$ cat src/rtl/debounce_multi.sv
`default_nettype none
// ============================================================================
// Module   : debounce_multi
// Purpose  : Multi-channel push-button conditioner. Each channel has a 2-flop
//            synchronizer, a stable-level debouncer, registered press/release
//            pulses and a hold tracker that emits a long-press pulse and,
//            optionally, auto-repeat pulses while the button stays down.
// Revision : 1.0 - initial release
// ----------------------------------------------------------------------------
// Ports
//   Clk         in   1     rising-edge clock for all state
//   Rst_n       in   1     asynchronous active-low reset (synchronized upstream)
//   btn_in      in   NCH   raw asynchronous button levels
//   btn_out     out  NCH   debounced level per channel
//   press       out  NCH   1-cycle pulse after an accepted 0->1 change
//   release_o   out  NCH   1-cycle pulse after an accepted 1->0 change
//                          (`release` is a SystemVerilog keyword)
//   long_press  out  NCH   1-cycle pulse on long press and on each repeat
// ============================================================================
module debounce_multi #(
  parameter int NCH        = 4,
  parameter int STABLE_CNT = 1048576,
  parameter int LONG_CNT   = 50000000,
  parameter int REPEAT_CNT = 10000000,
  parameter int REPEAT_EN  = 0
) (
  input  logic           Clk,
  input  logic           Rst_n,
  input  logic [NCH-1:0] btn_in,
  output logic [NCH-1:0] btn_out,
  output logic [NCH-1:0] press,
  output logic [NCH-1:0] release_o,
  output logic [NCH-1:0] long_press
);

  localparam int SW       = $clog2(STABLE_CNT) + 1;
  localparam int HOLD_MAX = (LONG_CNT > REPEAT_CNT) ? LONG_CNT : REPEAT_CNT;
  localparam int HW       = $clog2(HOLD_MAX) + 1;

  localparam logic [SW-1:0] STABLE_TC = SW'(STABLE_CNT - 1);
  localparam logic [HW-1:0] LONG_TC   = HW'(LONG_CNT - 1);
  localparam logic [HW-1:0] REPEAT_TC = HW'(REPEAT_CNT - 1);

  localparam logic [1:0] ST_IDLE   = 2'd0;
  localparam logic [1:0] ST_HOLD   = 2'd1;
  localparam logic [1:0] ST_REPEAT = 2'd2;

  for (genvar g = 0; g < NCH; g++) begin : g_ch
    logic          s1_q, s2_q;
    logic          lvl_q, lvl_d;
    logic [SW-1:0] stab_q, stab_d;
    logic [HW-1:0] hold_q, hold_d;
    logic [1:0]    state_q, state_d;
    logic          press_q, rel_q, lp_q, lp_d;
    logic          flip, rise, fall;

    // The debounced level inverts on the edge where the synchronized input
    // has disagreed with it for STABLE_CNT consecutive edges.
    assign flip = (s2_q != lvl_q) && (stab_q == STABLE_TC);
    assign rise = flip & ~lvl_q;
    assign fall = flip &  lvl_q;

    always_comb begin
      stab_d = stab_q;
      lvl_d  = lvl_q;
      if (s2_q == lvl_q) begin
        stab_d = '0;
      end else if (stab_q == STABLE_TC) begin
        stab_d = '0;
        lvl_d  = ~lvl_q;
      end else begin
        stab_d = stab_q + 1'b1;
      end
    end

    // Hold FSM: state register
    always_ff @(posedge Clk or negedge Rst_n) begin
      if (!Rst_n) begin
        state_q <= ST_IDLE;
      end else begin
        state_q <= state_d;
      end
    end

    // Hold FSM: next state. Transitions key off the same edge that produces
    // the press/release pulses so the FSM and the level never disagree.
    always_comb begin
      state_d = state_q;
      case (state_q)
        ST_IDLE: begin
          if (rise) state_d = ST_HOLD;
        end
        ST_HOLD: begin
          if (fall)                      state_d = ST_IDLE;
          else if (hold_q == LONG_TC)    state_d = ST_REPEAT;
        end
        ST_REPEAT: begin
          if (fall) state_d = ST_IDLE;
        end
        default: state_d = ST_IDLE;
      endcase
    end

    // Hold FSM: outputs (long-press request and hold counter update).
    // A release on the terminal-count edge suppresses the pulse.
    always_comb begin
      lp_d   = 1'b0;
      hold_d = hold_q;
      if (!lvl_q || fall) begin
        hold_d = '0;
      end else begin
        case (state_q)
          ST_HOLD: begin
            if (hold_q == LONG_TC) begin
              lp_d   = 1'b1;
              hold_d = '0;
            end else begin
              hold_d = hold_q + 1'b1;
            end
          end
          ST_REPEAT: begin
            if (REPEAT_EN != 0) begin
              if (hold_q == REPEAT_TC) begin
                lp_d   = 1'b1;
                hold_d = '0;
              end else begin
                hold_d = hold_q + 1'b1;
              end
            end else if (hold_q != REPEAT_TC) begin
              // Without auto-repeat the counter parks at its terminal value.
              hold_d = hold_q + 1'b1;
            end
          end
          default: hold_d = '0;
        endcase
      end
    end

    always_ff @(posedge Clk or negedge Rst_n) begin
      if (!Rst_n) begin
        s1_q    <= 1'b0;
        s2_q    <= 1'b0;
        lvl_q   <= 1'b0;
        stab_q  <= '0;
        hold_q  <= '0;
        press_q <= 1'b0;
        rel_q   <= 1'b0;
        lp_q    <= 1'b0;
      end else begin
        s1_q    <= btn_in[g];
        s2_q    <= s1_q;
        lvl_q   <= lvl_d;
        stab_q  <= stab_d;
        hold_q  <= hold_d;
        press_q <= rise;
        rel_q   <= fall;
        lp_q    <= lp_d;
      end
    end

    assign btn_out[g]    = lvl_q;
    assign press[g]      = press_q;
    assign release_o[g]  = rel_q;
    assign long_press[g] = lp_q;
  end

endmodule
`default_nettype wire
$ cat config.mk
export PLATFORM = asap7
export DESIGN_NAME = debounce_multi
export DESIGN_NICKNAME = d
export VERILOG_FILES = /design/src/rtl/debounce_multi.sv
export SDC_FILE = /design/constraint.sdc
export NUM_CORES = 1
export LEC_CHECK = 0
export BUFFER_PORTS_ARGS = -buffer_cell BUFx2_ASAP7_75t_R
export CORE_UTILIZATION = 35
export CORNER = BC
export DETAILED_ROUTE_END_ITERATION = 16
export PLACE_DENSITY = 0.54
export SYNTH_ARGS = -nofsm -noshare
export SYNTH_HDL_FRONTEND = slang
export SYNTH_SLANG_ARGS = --single-unit
$ cat constraint.sdc
# times in ps, capacitances in fF
create_clock -name Clk -period 460 [get_ports Clk]
set_input_delay 46 -clock Clk [delete_from_list [all_inputs] [get_ports Clk]]
set_output_delay 46 -clock Clk [all_outputs]
set_load 5 [all_outputs]
# Word level (Yosys, flattened, before mapping)
# Cells that the tools add are included.
[word_totals]
regBits = 224
in_bits = 6
output_inout_bits = 16
word_cells = 184
[classes]
add_sub_neg = 8
eq_ne = 44
n_mux = 56
bitwise = 16
n_reduce_logical = 24
[ops]
columns = ["cell", "count"]
rows = [
  ["27-bit 2-to-1 mux", 12],
  ["27-bit one-hot mux with 2 select lines", 4],
  ["21-bit 2-to-1 mux", 8],
  ["27-bit by 1-bit adder with 27-bit output (second input constant)", 4],
  ["27-bit by 26-bit == test with 1-bit output (second input constant)", 4],
  ["27-bit by 24-bit inequality test with 1-bit output (second input constant)", 4],
  ["21-bit by 1-bit adder with 21-bit output (second input constant)", 4],
  ["21-bit by 20-bit == test with 1-bit output (second input constant)", 4],
  ["2-bit 2-to-1 mux", 16],
  ["3-bit inequality test (second input constant)", 8],
  ["2-bit one-hot mux with 3 select lines", 4],
  ["2-bit inequality test (second input constant)", 8],
  ["1-bit 2-to-1 mux", 12],
  ["3-bit AND reduction", 4],
  ["1-bit AND", 8],
  ["2-bit by 1-bit == test with 1-bit output (second input constant)", 4],
  ["2-bit == test (second input constant)", 4],
  ["2-bit logical NOT", 4],
  ["1-bit NOT", 8],
  ["2-bit AND reduction", 4],
  ["1-bit == test", 4],
  ["1-bit logical AND", 4],
  ["1-bit logical NOT", 4],
  ["1-bit logical OR", 4],
  ["1-bit inequality test", 4],
]

# Logic depth before layout (Yosys ltp)
# Gate-level depths: netlist of run 1.
[logic_depth]
depth_word = 5
ltp_mapped = 8
mapped_depth_nobuf = 6

# Worst setup path after synthesis of run 1
# Ideal clock, no wire load.
[synth_path]
path_type = "register to register"
from = "register g_ch[0].hold_q[0]"
to = "register g_ch[0].hold_q[26]"
setup_ps = 14.6
arrival_ps = 263.0
required_ps = 445.4
path_slack_ps = 182.4
stages_incl_launch_ff = 8
n_path_buf = 1
period_less_slack_ps = 277.6
path_cell_list = "DFFASRHQNx1 -> OR4x1 -> OR5x1 -> OR4x1 -> BUFx2 -> OR5x1 -> XOR2x2 -> AND2x2"
[synth_via]
elab_chain_len = 4
elab_cells_between_ends = 8
cone_classes = "1 x add/sub; 3 x eq/ne; 4 x mux"
[synth_lines]
columns = ["item", "line", "source"]
rows = [
  ["start, declared", "52", "logic [HW-1:0] hold_q, hold_d;"],
  ["start signal, assigned", "154", "hold_q <= hold_d;"],
  ["27-bit by 1-bit adder with 27-bit output / 27-bit by 26-bit == test with 1-bit output (equally long branches)", "118, 131, 114", ""],
  ["27-bit 2-to-1 mux (on tied branches)", "129, 114", ""],
  ["27-bit one-hot mux with 2 select lines", "112", "case (state_q)"],
  ["27-bit 2-to-1 mux", "109", "if (!lvl_q || fall) begin"],
]
# Several ways; a longest one is shown, not always the timed one. The select of a mux whose other input is x is not followed.
# A chain may end at the register's enable or synchronous reset.

# Worst setup path in the final report of run 1
[layout_path]
from = "register g_ch[0].stab_q[1]"
to = "register g_ch[0].hold_q[5]"
[layout_via]
elab_chain_len = 5
elab_cells_between_ends = 6
cone_classes = "2 x eq/ne; 1 x mux; 1 x bitwise; 2 x reduce/logical"
[layout_lines]
columns = ["item", "line", "source"]
rows = [
  ["start, declared", "51", "logic [SW-1:0] stab_q, stab_d;"],
  ["start signal, assigned", "153", "stab_q <= stab_d;"],
  ["21-bit by 20-bit == test with 1-bit output (*)", "59", "assign flip = (s2_q != lvl_q) && (stab_q == STABLE_TC);"],
  ["1-bit logical AND (*)", "59", ""],
  ["1-bit AND (*)", "61", "assign fall = flip & lvl_q;"],
  ["1-bit logical OR (*)", "109", ""],
  ["3-bit inequality test (no source line) / 27-bit 2-to-1 mux (equally long branches)", "--", ""],
]
# Every way passes the cells marked *; elsewhere a longest branch is shown, timed or not.

==> results.toml, run 1 <==
[run_status]
status = "completed"

[critical_path]
critical_path.reg2reg.startpoint = "g_ch[0].stab_q[1]"
critical-path-top-cell-by-count = "OR5x1"
timing.critical_path.fanout_max = 11
startpoint_type = "register"
criticalPathCategory = "reg2reg"
path_delay_family = "simple AND/OR/NAND/NOR gates"
critical-path-max-stage-delay_ps = 61
setup.worst_path.end_class = "register"
crit_chain = "OR5x1, OR5x1, OR5x1, OR5x1, AND4x1, OA211x2"
cp.required_ps = 516
crit_start = "g_ch[0].stab_q[1]"
timing.critical_path.arrival_ps = 363
slowest_stage = "OR5x1"
cp_num_buf_inv = 0

[sta]
min_period_ps = 306
final_slew_viol_count = 0
timing.setup.tns_ps = 0
finalCritPeriodShare_pct = 66.6
unrepaired_setup_endpoints_after_global_routing = "false"
final_hold_viol_count = 0
maxClockFrequency_mhz = 3270
final.setup_skew_ps = 5.25
worst_slew_pin_slew_ps = 285
setup_violations = 0
slew_headroom_pct = 11.0

[final_layout]
mostFrequentLayoutCells = "DFFASRHQNx1 (224), TIEHIx1 (224), AND3x1 (128), NAND2x1 (94), OR3x1 (76)"
layout.core_utilization_pct = 39.7
num-nets-final = 1283
layout-area-overhead-vs-synth_pct = 11.9
drive_above_1_share_pct = 19.9
diode_count = 0

[logic_synthesis]
netlist.top_cell.by_area = "DFFASRHQNx1"
netlist_instances = 1046
postSynthRegisterBits = 224
synth-seq-area-share_pct = 52.1
post-synth-top-area-fraction_pct = 52.1
ys_top_cells_by_area = "DFFASRHQNx1 (52%), AND3x1 (6.9%), NAND2x1 (5.0%)"
synth_async_sr_flop_share_pct = 100
dominantRegCellSynth = "DFFASRHQNx1"
synth.cell_area_um2 = 163
syn_avg_cell_area_um2 = 0.156
synth_cell_type_count = 33
yosys_warnings = 1

[cts]
clk_transition_reported_paths_ps = 13
cts_repair_resize_count = 0
cts.root.buffer_cell = "BUFx8"
clock_sink_count = 224
post_cts.repair.setup_buffers = 0
htree_levels = 1
clk_latency_ps = 62
clk_path_buf_depth = 3
cts-buffers-inserted = 15
post_cts_hold_buffer_count = 8
tritoncts = "done"

[pwr]
comb_power_share_pct = 5.0
clkPwrFrac_pct = 54.6
p_per_area_mw_per_mm2 = 5670
power.switching_fraction_pct = 29.2
share_seq_of_total_power_pct = 40.4
power_leakage_nw = 80.4
worst_ir_drop_vdd_uv = 5170
power.internal_w = 0.000731
net-switching-power_w = 0.000302

[global_routing]
globalRouteOverflowTotal = 0
track_usage_pct = 5.72
wire_length_of_the_first_global_routing_pass_um = 4410
first_global_vias = 9208
grt_start_max_net_pins = 100

[die]
coreArea_um2 = 460
floorplan.die.height_um = 23.6
dieWidth_um = 23.6
initial_core_util_pct = 35.5
number_of_top_level_pins = 22
rows = 79
die-area_um2 = 556

[detailed_routing]
detail_route.drc_violations = 0
detail_route.first_pass.iterations = 3
post_drt_via_cell_ratio = 6.99
detail_route.iter0.violations = 208
vias = 10067
postRouteWirelength_um = 2620
antenna_left = 0
wl_per_cell_um = 1.82

[placed_design]
place.gp.congestion = 0.550
buffer_ports.inserted = 21
place_hpwl_um = 1770

[min_path]
hold_start = "btn_in[3]"
type_of_the_worst_min_delay_path = "in2reg"

[job]
max_cap_violations = 0
registers in the layout (all words and copies together), names as in the netlist:
name          cells
g_ch.press_q      4
g_ch.stab_q      84
g_ch.s1_q         4
g_ch.state_q      8
g_ch.lvl_q        4
g_ch.rel_q        4
g_ch.s2_q         4
g_ch.hold_q     108
g_ch.lp_q         4
worst register-to-register path: stages (launching register included):
cell	delay [ps]
DFFASRHQNx1	51
OR5x1	48
OR5x1	62
OR5x1	48
OR5x1	37
AND4x1	25
OA211x2	29
power groups by stage:
stage / logic, W / clock network [W] / registers, W
global route: 0.0000556 / 0.000604 / 0.000417
global placement: 0.0000496 / 0 / 0.000427
floorplan: 0.0000317 / 0 / 0.000427
detailed placement: 0.0000497 / 0 / 0.000427
CTS: 0.0000513 / 0.000583 / 0.000417
finish: 0.0000512 / 0.000565 / 0.000417
synth_stat cells (4+ instances only):
master and count:
DFFASRHQNx1 224, AND3x1 128, NAND2x1 94, OR3x1 76, INVx1 72, OR4x1 55, AND2x2 50, XOR2x2 48
OR2x2 46, BUFx2 42, OAI21x1 41, AND4x1 31, AO21x1 26, OR5x1 23, NOR2x1 19, OA211x2 17
OA21x2 13, XNOR2x2 10, AND5x1 5, NOR3x1 4
through the flow:
step	instances	power, W	hold WS, ps	area, um^2	setup WS, ps
after floorplan	1269	0.000458	29.1	173	182
after detailed placement	1410	0.000477	31.1	176	157
after global placement	1410	0.000477	31.0	176	161
after global routing	1441	0.00108	2.57	182	145
after CTS	1441	0.00105	1.94	182	154
final	1441	0.00103	6.13	182	154
final cells by class:
type                    count  area, um^2
fillers                  2260         277
flip-flops and latches    224        84.9
multi-input cells         705        71.5
tie cells                 224        9.80
clock buffers              21        5.12
well taps                 158        4.61
inverters                  72        3.15
repair buffers             35        2.78
clock inverters             2       0.423
layer usage:
metal	vias to the layer above	wire, um	track usage, %
M3	295	1280	11.3
M2	5870	1170	14.6
M7	-	0	0
M6	0	0	0
M5	0	52	1.19
M1	3867	-	-
M4	35	116	0.929
path summary, 6_finish.rpt:
check | to | slack (ps) | cells after the start
max | g_ch[0].hold_q[5] | 154 | 6
min | g_ch[3].s1_q | 6 | 3
max reg2reg | g_ch[0].hold_q[5] | 154 | 6
min reg2reg | g_ch[2].s2_q | 29 | 1
max in group asynchronous | g_ch[3].hold_q[24] | 317 | 2
min in group asynchronous | g_ch[0].hold_q[25] | 7 | 1
logic make-up (layout without fill, tap and decap cells):
logic type / count (synthesis) / after routing / share of synthesized area (%)
DFF: 224 / 224 / 52.1
buffers and inverters: 116 / 130 / 3.99
AOI/OAI and AO/OA: 104 / 104 / 7.12
and+or+nand+nor: 543 / 543 / 31.0
xor gates and xnor gates: 58 / 58 / 5.71
other: 1 / 224 / 0.0268
(Power assumes the default switching activity.)
==> run 2: changes to the inputs <==
--- a/config.mk
+++ b/config.mk
@@ -5,11 +5,12 @@
 export SDC_FILE = /design/constraint.sdc
 export NUM_CORES = 1
 export LEC_CHECK = 0
+export ABC_AREA = 1
 export BUFFER_PORTS_ARGS = -buffer_cell BUFx2_ASAP7_75t_R
 export CORE_UTILIZATION = 35
 export CORNER = BC
 export DETAILED_ROUTE_END_ITERATION = 16
-export PLACE_DENSITY = 0.54
+export PLACE_DENSITY = 0.56
 export SYNTH_ARGS = -nofsm -noshare
 export SYNTH_HDL_FRONTEND = slang
 export SYNTH_SLANG_ARGS = --single-unit
==> constraint.sdc (replaced) <==
# times in ps, capacitances in fF
create_clock -name Clk -period 270 [get_ports Clk]
set_input_delay 27 -clock Clk [delete_from_list [all_inputs] [get_ports Clk]]
set_output_delay 27 -clock Clk [all_outputs]
set_load 5 [all_outputs]
==> run 2 against run 1 <==
Sequential share of layout area shrank 7.5 points; synthesized area increased by 20%; clock skew is 1.2 ps higher; global-route usage barely moved; critical path depth rose by 5; first-iteration DRC count is 24% lower; die area increased by 18%; core utilization shrank 0.45 points; critical path type unchanged; highest routed layer unchanged.
==> results.toml, run 2 <==
[detailed_routing]
vias = 11689
postRouteWirelength_um = 3030
detail_route.drc_violations = 0
detail_route.first_pass.iterations = 4
antenna_left = 0
detail_route.iter0.violations = 158
m4_length_um = 114
detailroute.wirelength.m3_um = 1510
wl_m2_um = 1350
wl_per_cell_um = 1.64
post_drt_via_cell_ratio = 6.31

[die]
die-area_um2 = 657
number_of_top_level_pins = 22
coreArea_um2 = 554
floorplan.die.height_um = 25.6
initial_core_util_pct = 35.3
rows = 87
dieWidth_um = 25.6

[final_layout]
diode_count = 0
stdcell_count = 1851
largest_register_ffs = 108
layout.core_utilization_pct = 39.2
layout-area-overhead-vs-synth_pct = 11.2
mostFrequentLayoutCells = "DFFASRHQNx1 (224), TIEHIx1 (224), INVx1 (215), NOR2x1 (198), NAND2x1 (177)"
largest_registers = "g_ch.hold_q x108, g_ch.stab_q x84, g_ch.state_q x8"
num-nets-final = 1676
max_flop_register = "g_ch.hold_q"
drive_above_1_share_pct = 16.5

[logic_synthesis]
synth_simple_gate_area_share_pct = 36.0
largest_family_of_logic_cells_by_synthesized_area = "simple AND/OR/NAND/NOR gates"
synth_cell_type_count = 31
synth_async_sr_flop_share_pct = 100
synth.cell_area_um2 = 195
dominantRegCellSynth = "DFFASRHQNx1"
synth_common_cells = "DFFASRHQNx1 (224), INVx1 (215), NOR2x1 (198)"
syn_avg_cell_area_um2 = 0.139
yosys.cell_count.top_type = "DFFASRHQNx1"
synth-seq-area-share_pct = 43.4
netlist.top_cell.by_area = "DFFASRHQNx1"
synth_compound_gate_area_share_pct = 7.80
netlist_instances = 1409
post_synth_xor_area_fraction_pct = 5.91
synth_fa_ha_area_share_pct = 0
post-synth-top-area-fraction_pct = 43.4
yosys_warnings = 1
ys_top_cells_by_area = "DFFASRHQNx1 (43%), NOR2x1 (8.9%), NAND2x1 (7.9%)"
postSynthRegisterBits = 224

[critical_path]
critical-path-top-cell-by-count = "NAND2x1"
cp_num_buf_inv = 2
timing.critical_path.arrival_ps = 296
critical-path-max-stage-delay_ps = 54
criticalPathCategory = "reg2reg"
cp.required_ps = 316
crit_chain = "NOR2x1, NAND2x1, NOR2x1, NAND2x1, INVx1, NAND2x1, OAI21x1, NAND2x1, NAND2x2, BUFx3, NOR2x1"
setup.worst_path.end_class = "register"
path_delay_family = "simple AND/OR/NAND/NOR gates"
slowest_stage = "DFFASRHQNx1"
timing.critical_path.fanout_max = 10
startpoint_type = "register"

[cts]
post_cts.repair.setup_buffers = 0
clock_sink_count = 224
clk_latency_ps = 65
cts_repair_resize_count = 0
tritoncts = "done"
cts-buffers-inserted = 15
clk_transition_reported_paths_ps = 12
htree_levels = 1
cts.root.buffer_cell = "BUFx8"
clk_path_buf_depth = 3
post_cts_hold_buffer_count = 19

[placed_design]
place.gp.congestion = 0.536
buffer_ports.inserted = 21
place_hpwl_um = 2220
place_inst = 1808

[sta]
worst_slew_pin_slew_ps = 138
setup_violations = 0
final_hold_viol_count = 0
slew_headroom_pct = 56.9
timing.setup.tns_ps = 0
maxClockFrequency_mhz = 4010
final_slew_viol_count = 0
holdWs_ps = 7.50
finalCritPeriodShare_pct = 92.4
min_period_ps = 249
unrepaired_setup_endpoints_after_global_routing = "false"
final.setup_skew_ps = 6.49

[pwr]
power_leakage_nw = 100
p_per_area_mw_per_mm2 = 8310
worst_ir_drop_vdd_uv = 4220

[global_routing]
first_global_vias = 11105
wire_length_of_the_first_global_routing_pass_um = 5150
grt_start_max_net_pins = 67
track_usage_pct = 5.72
globalRouteOverflowTotal = 0

[run_status]
status = "completed"

[job]
max_cap_violations = 0

[min_path]
type_of_the_worst_min_delay_path = "in2async"
run 2: layout make-up:
type,count,area [um^2]
Fill cell,2748,337
Clock inverter,3,0.510
Timing Repair Buffer,60,5.10
Sequential cell,224,84.9
Multi-Input combinational cell,927,97.1
Tap cell,174,5.07
Inverter,218,9.58
Clock buffer,21,5.28
Tie cell,224,9.80
run 2: metal layers:
metal	share of wire [%]	GRT usage, %	vias to the layer above
M1	-	-	4721
M2	44	14.1	6680
M3	50	11.8	256
M4	3.8	0.998	32
M5	2.0	0.965	0
M6	0	0	0
M7	0	0	-
run 2: cell families (layout without fill, tap and decap cells):
| kind of cell | count (synthesis) | in the layout |
|---|---|---|
| buffers and inverters | 257 | 302 |
| AOI/OAI and AO/OA | 140 | 140 |
| and+or+nand+nor | 715 | 715 |
| xor gates and xnor gates | 72 | 72 |
| DFF | 224 | 224 |
| other | 1 | 224 |
run 2: worst min-delay path, stage by stage:
cell and delay [ps]:
BUFx2 10, BUFx2 11, BUFx4 20, BUFx6f 25
run 2: final timing paths:
path,to,cells after the start,startpoint,slack (ps)
worst max register to register,g_ch[3].hold_q[17],11,g_ch[3].hold_q[13],21
min in group Clk,g_ch[0].s1_q,5,btn_in[0],9
worst min register to register,g_ch[0].s2_q,1,g_ch[0].s1_q,31
worst max-delay path,g_ch[3].hold_q[17],11,g_ch[3].hold_q[13],21
max in group asynchronous,g_ch[1].hold_q[19],4,Rst_n,203
worst min-delay path,g_ch[2].stab_q[17],4,Rst_n,8
run 2: per-stage QoR:
step                instance area (um^2)  power (W)  setup WS, ps
floorplan                            205   0.000781          38.0
global placement                     210   0.000812          28.5
detailed placement                   210   0.000813          27.2
CTS                                  217    0.00183          19.2
global route                         217    0.00188          9.44
finish                               217    0.00181          20.6
run 2: report_power, final:
group          switching (W)  total (W)  internal, W
Combinational      0.0000743  0.0000934    0.0000190
Clock               0.000457    0.00100     0.000548
Sequential        0.00000742   0.000708     0.000700
Total               0.000539    0.00181      0.00127
==> run 3: changes to the inputs <==
--- a/config.mk
+++ b/config.mk
@@ -7,6 +7,7 @@
 export LEC_CHECK = 0
 export ABC_AREA = 1
 export BUFFER_PORTS_ARGS = -buffer_cell BUFx2_ASAP7_75t_R
+export CORE_ASPECT_RATIO = 0.6
 export CORE_UTILIZATION = 35
 export CORNER = BC
 export DETAILED_ROUTE_END_ITERATION = 16
==> run 3 against run 2 <==
Via count up 4.1%; clock skew up 0.76 ps; maximum frequency increased by 1.4%; worst hold slack worse by 6.0 ps; global-route usage is 0.31 points higher; wire length increased by 7.4%; power fell by 5.3%; design area is essentially flat; clock power fell by 9%; first-iteration DRC count grew 72%; non-clock buffer count is 14 higher; sequential share of layout area hardly changed; highest routed layer unchanged.
==> results.toml, run 3 (synthesis gave the netlist of run 2 again) <==
[run_status]
status = "completed"

[job]
max_cap_violations = 0

[cts]
clk_transition_reported_paths_ps = 15
clk_path_buf_depth = 3
post_cts_hold_buffer_count = 21
clk_latency_ps = 65
cts-buffers-inserted = 13
cts_repair_resize_count = 0
tritoncts = "done"
clock_sink_count = 224
cts.root.buffer_cell = "BUFx8"
htree_levels = 1
post_cts.repair.setup_buffers = 0

[critical_path]
timing.critical_path.arrival_ps = 291
r2r_slack_ps = 24
cp.required_ps = 315
critical_path.reg2reg.startpoint = "g_ch[1].hold_q[0]"
startpoint_type = "register"
worst_r2r_path_depth = 8
crit_start = "g_ch[1].hold_q[0]"
timing.critical_path.fanout_max = 7
criticalPathCategory = "reg2reg"
setup.worst_path.end_class = "register"

[pwr]
comb_power_share_pct = 5.7
share_seq_of_total_power_pct = 41.3
power.total_w = 0.00171
power_leakage_nw = 100
p_per_area_mw_per_mm2 = 7880
worst_ir_drop_vdd_uv = 4190
net-switching-power_w = 0.000520
power.switching_fraction_pct = 30.4
power.internal_w = 0.00119
clkPwrFrac_pct = 53.0

[placed_design]
buffer_ports.inserted = 21
place_inst = 1814
place.gp.congestion = 0.552
place_hpwl_um = 2430

[global_routing]
globalRouteOverflowTotal = 0
grt_start_max_net_pins = 46
wire_length_of_the_first_global_routing_pass_um = 5420
track_usage_pct = 6.03
first_global_vias = 10998

[final_layout]
drive_above_1_share_pct = 17.0
max_flop_register = "g_ch.hold_q"
multiInputGateArea_um2 = 97.1
sequential_cell_area_um2 = 84.9
stdcell_count = 1856
final.fill_count = 2707
layout.core_utilization_pct = 39.4
num-nets-final = 1688
mostFrequentLayoutCells = "DFFASRHQNx1 (224), TIEHIx1 (224), INVx1 (215), NOR2x1 (198), NAND2x1 (177)"
largest_registers = "g_ch.hold_q x108, g_ch.stab_q x84, g_ch.state_q x8"
diode_count = 0
layout-area-overhead-vs-synth_pct = 11.1
largest_register_ffs = 108

[detailed_routing]
detail_route.drc_violations = 0
detail_route.first_pass.iterations = 4
detail_route.iter0.violations = 272
postRouteWirelength_um = 3260
post_drt_via_cell_ratio = 6.55
vias = 12166
antenna_left = 0
wl_per_cell_um = 1.75

[sta]
final_slew_viol_count = 0
timing.setup.tns_ps = 0
setup_violations = 0
worst_slew_pin_slew_ps = 162
finalCritPeriodShare_pct = 91.1
maxClockFrequency_mhz = 4070
final.setup_skew_ps = 7.25
final_hold_viol_count = 0
slew_headroom_pct = 49.4
holdWs_ps = 1.48
unrepaired_setup_endpoints_after_global_routing = "false"
min_period_ps = 246

[die]
die-area_um2 = 660
dieWidth_um = 32.5
coreArea_um2 = 551
floorplan.die.height_um = 20.3
initial_core_util_pct = 35.5
number_of_top_level_pins = 22
rows = 67

[min_path]
type_of_the_worst_min_delay_path = "in2async"
## run 3: changes by cell type in the layout (fill, tap and decap cells not counted), sizes merged
cell     delta
INV         +1
CKINVDC     -1
BUF        +11
## run 3: power by group through the flow
stage	sequential [W]	clock (W)	combinational [W]
final	0.000707	0.000907	0.0000974
after global routing	0.000706	0.000961	0.000106
after CTS	0.000708	0.000929	0.0000979
after detailed placement	0.000725	0	0.0000907
after global placement	0.000725	0	0.0000903
after floorplan	0.000725	0	0.0000560
## run 3: layout make-up
cell class / instances / share of cell area (%)
clock buffers: 18 / 2.08
repair buffers: 74 / 2.83
inverters: 218 / 4.41
flip-flops and latches: 224 / 39.1
multi-input cells: 927 / 44.7
clock inverters: 3 / 0.121
well taps: 168 / 2.26
tie cells: 224 / 4.51
## run 3: final timing paths
check / end
worst min register to register: g_ch[3].s2_q
worst min-delay path: g_ch[0].hold_q[5]
worst max register to register: g_ch[1].hold_q[17]
max in group asynchronous: g_ch[0].hold_q[16]
worst max-delay path: g_ch[1].hold_q[17]
min in group Clk: g_ch[3].s1_q
## run 3: stage by stage
step                area (um^2)  setup slack [ps]
detailed placement          211              30.4
finish                      217              24.0
global route                217              15.3
floorplan                   205              38.0
global placement            211              33.0
CTS                         217              25.4
## run 3: layer usage
layer  GRT usage, %  wire length (um)
M7                0                 0
M2             17.0              1610
M6                0                 0
M3             10.8              1400
M4             1.13               194
M5            0.658                49
## run 3: worst max-delay path: stages (launching register included)
cell and delay, ps:
DFFASRHQNx1 50, NOR2x1 25, NAND3x2 25, NOR2x2 21, NAND2x1 20, INVx1 23, NAND3x1 26, XOR2x2 27
NOR2x1 7
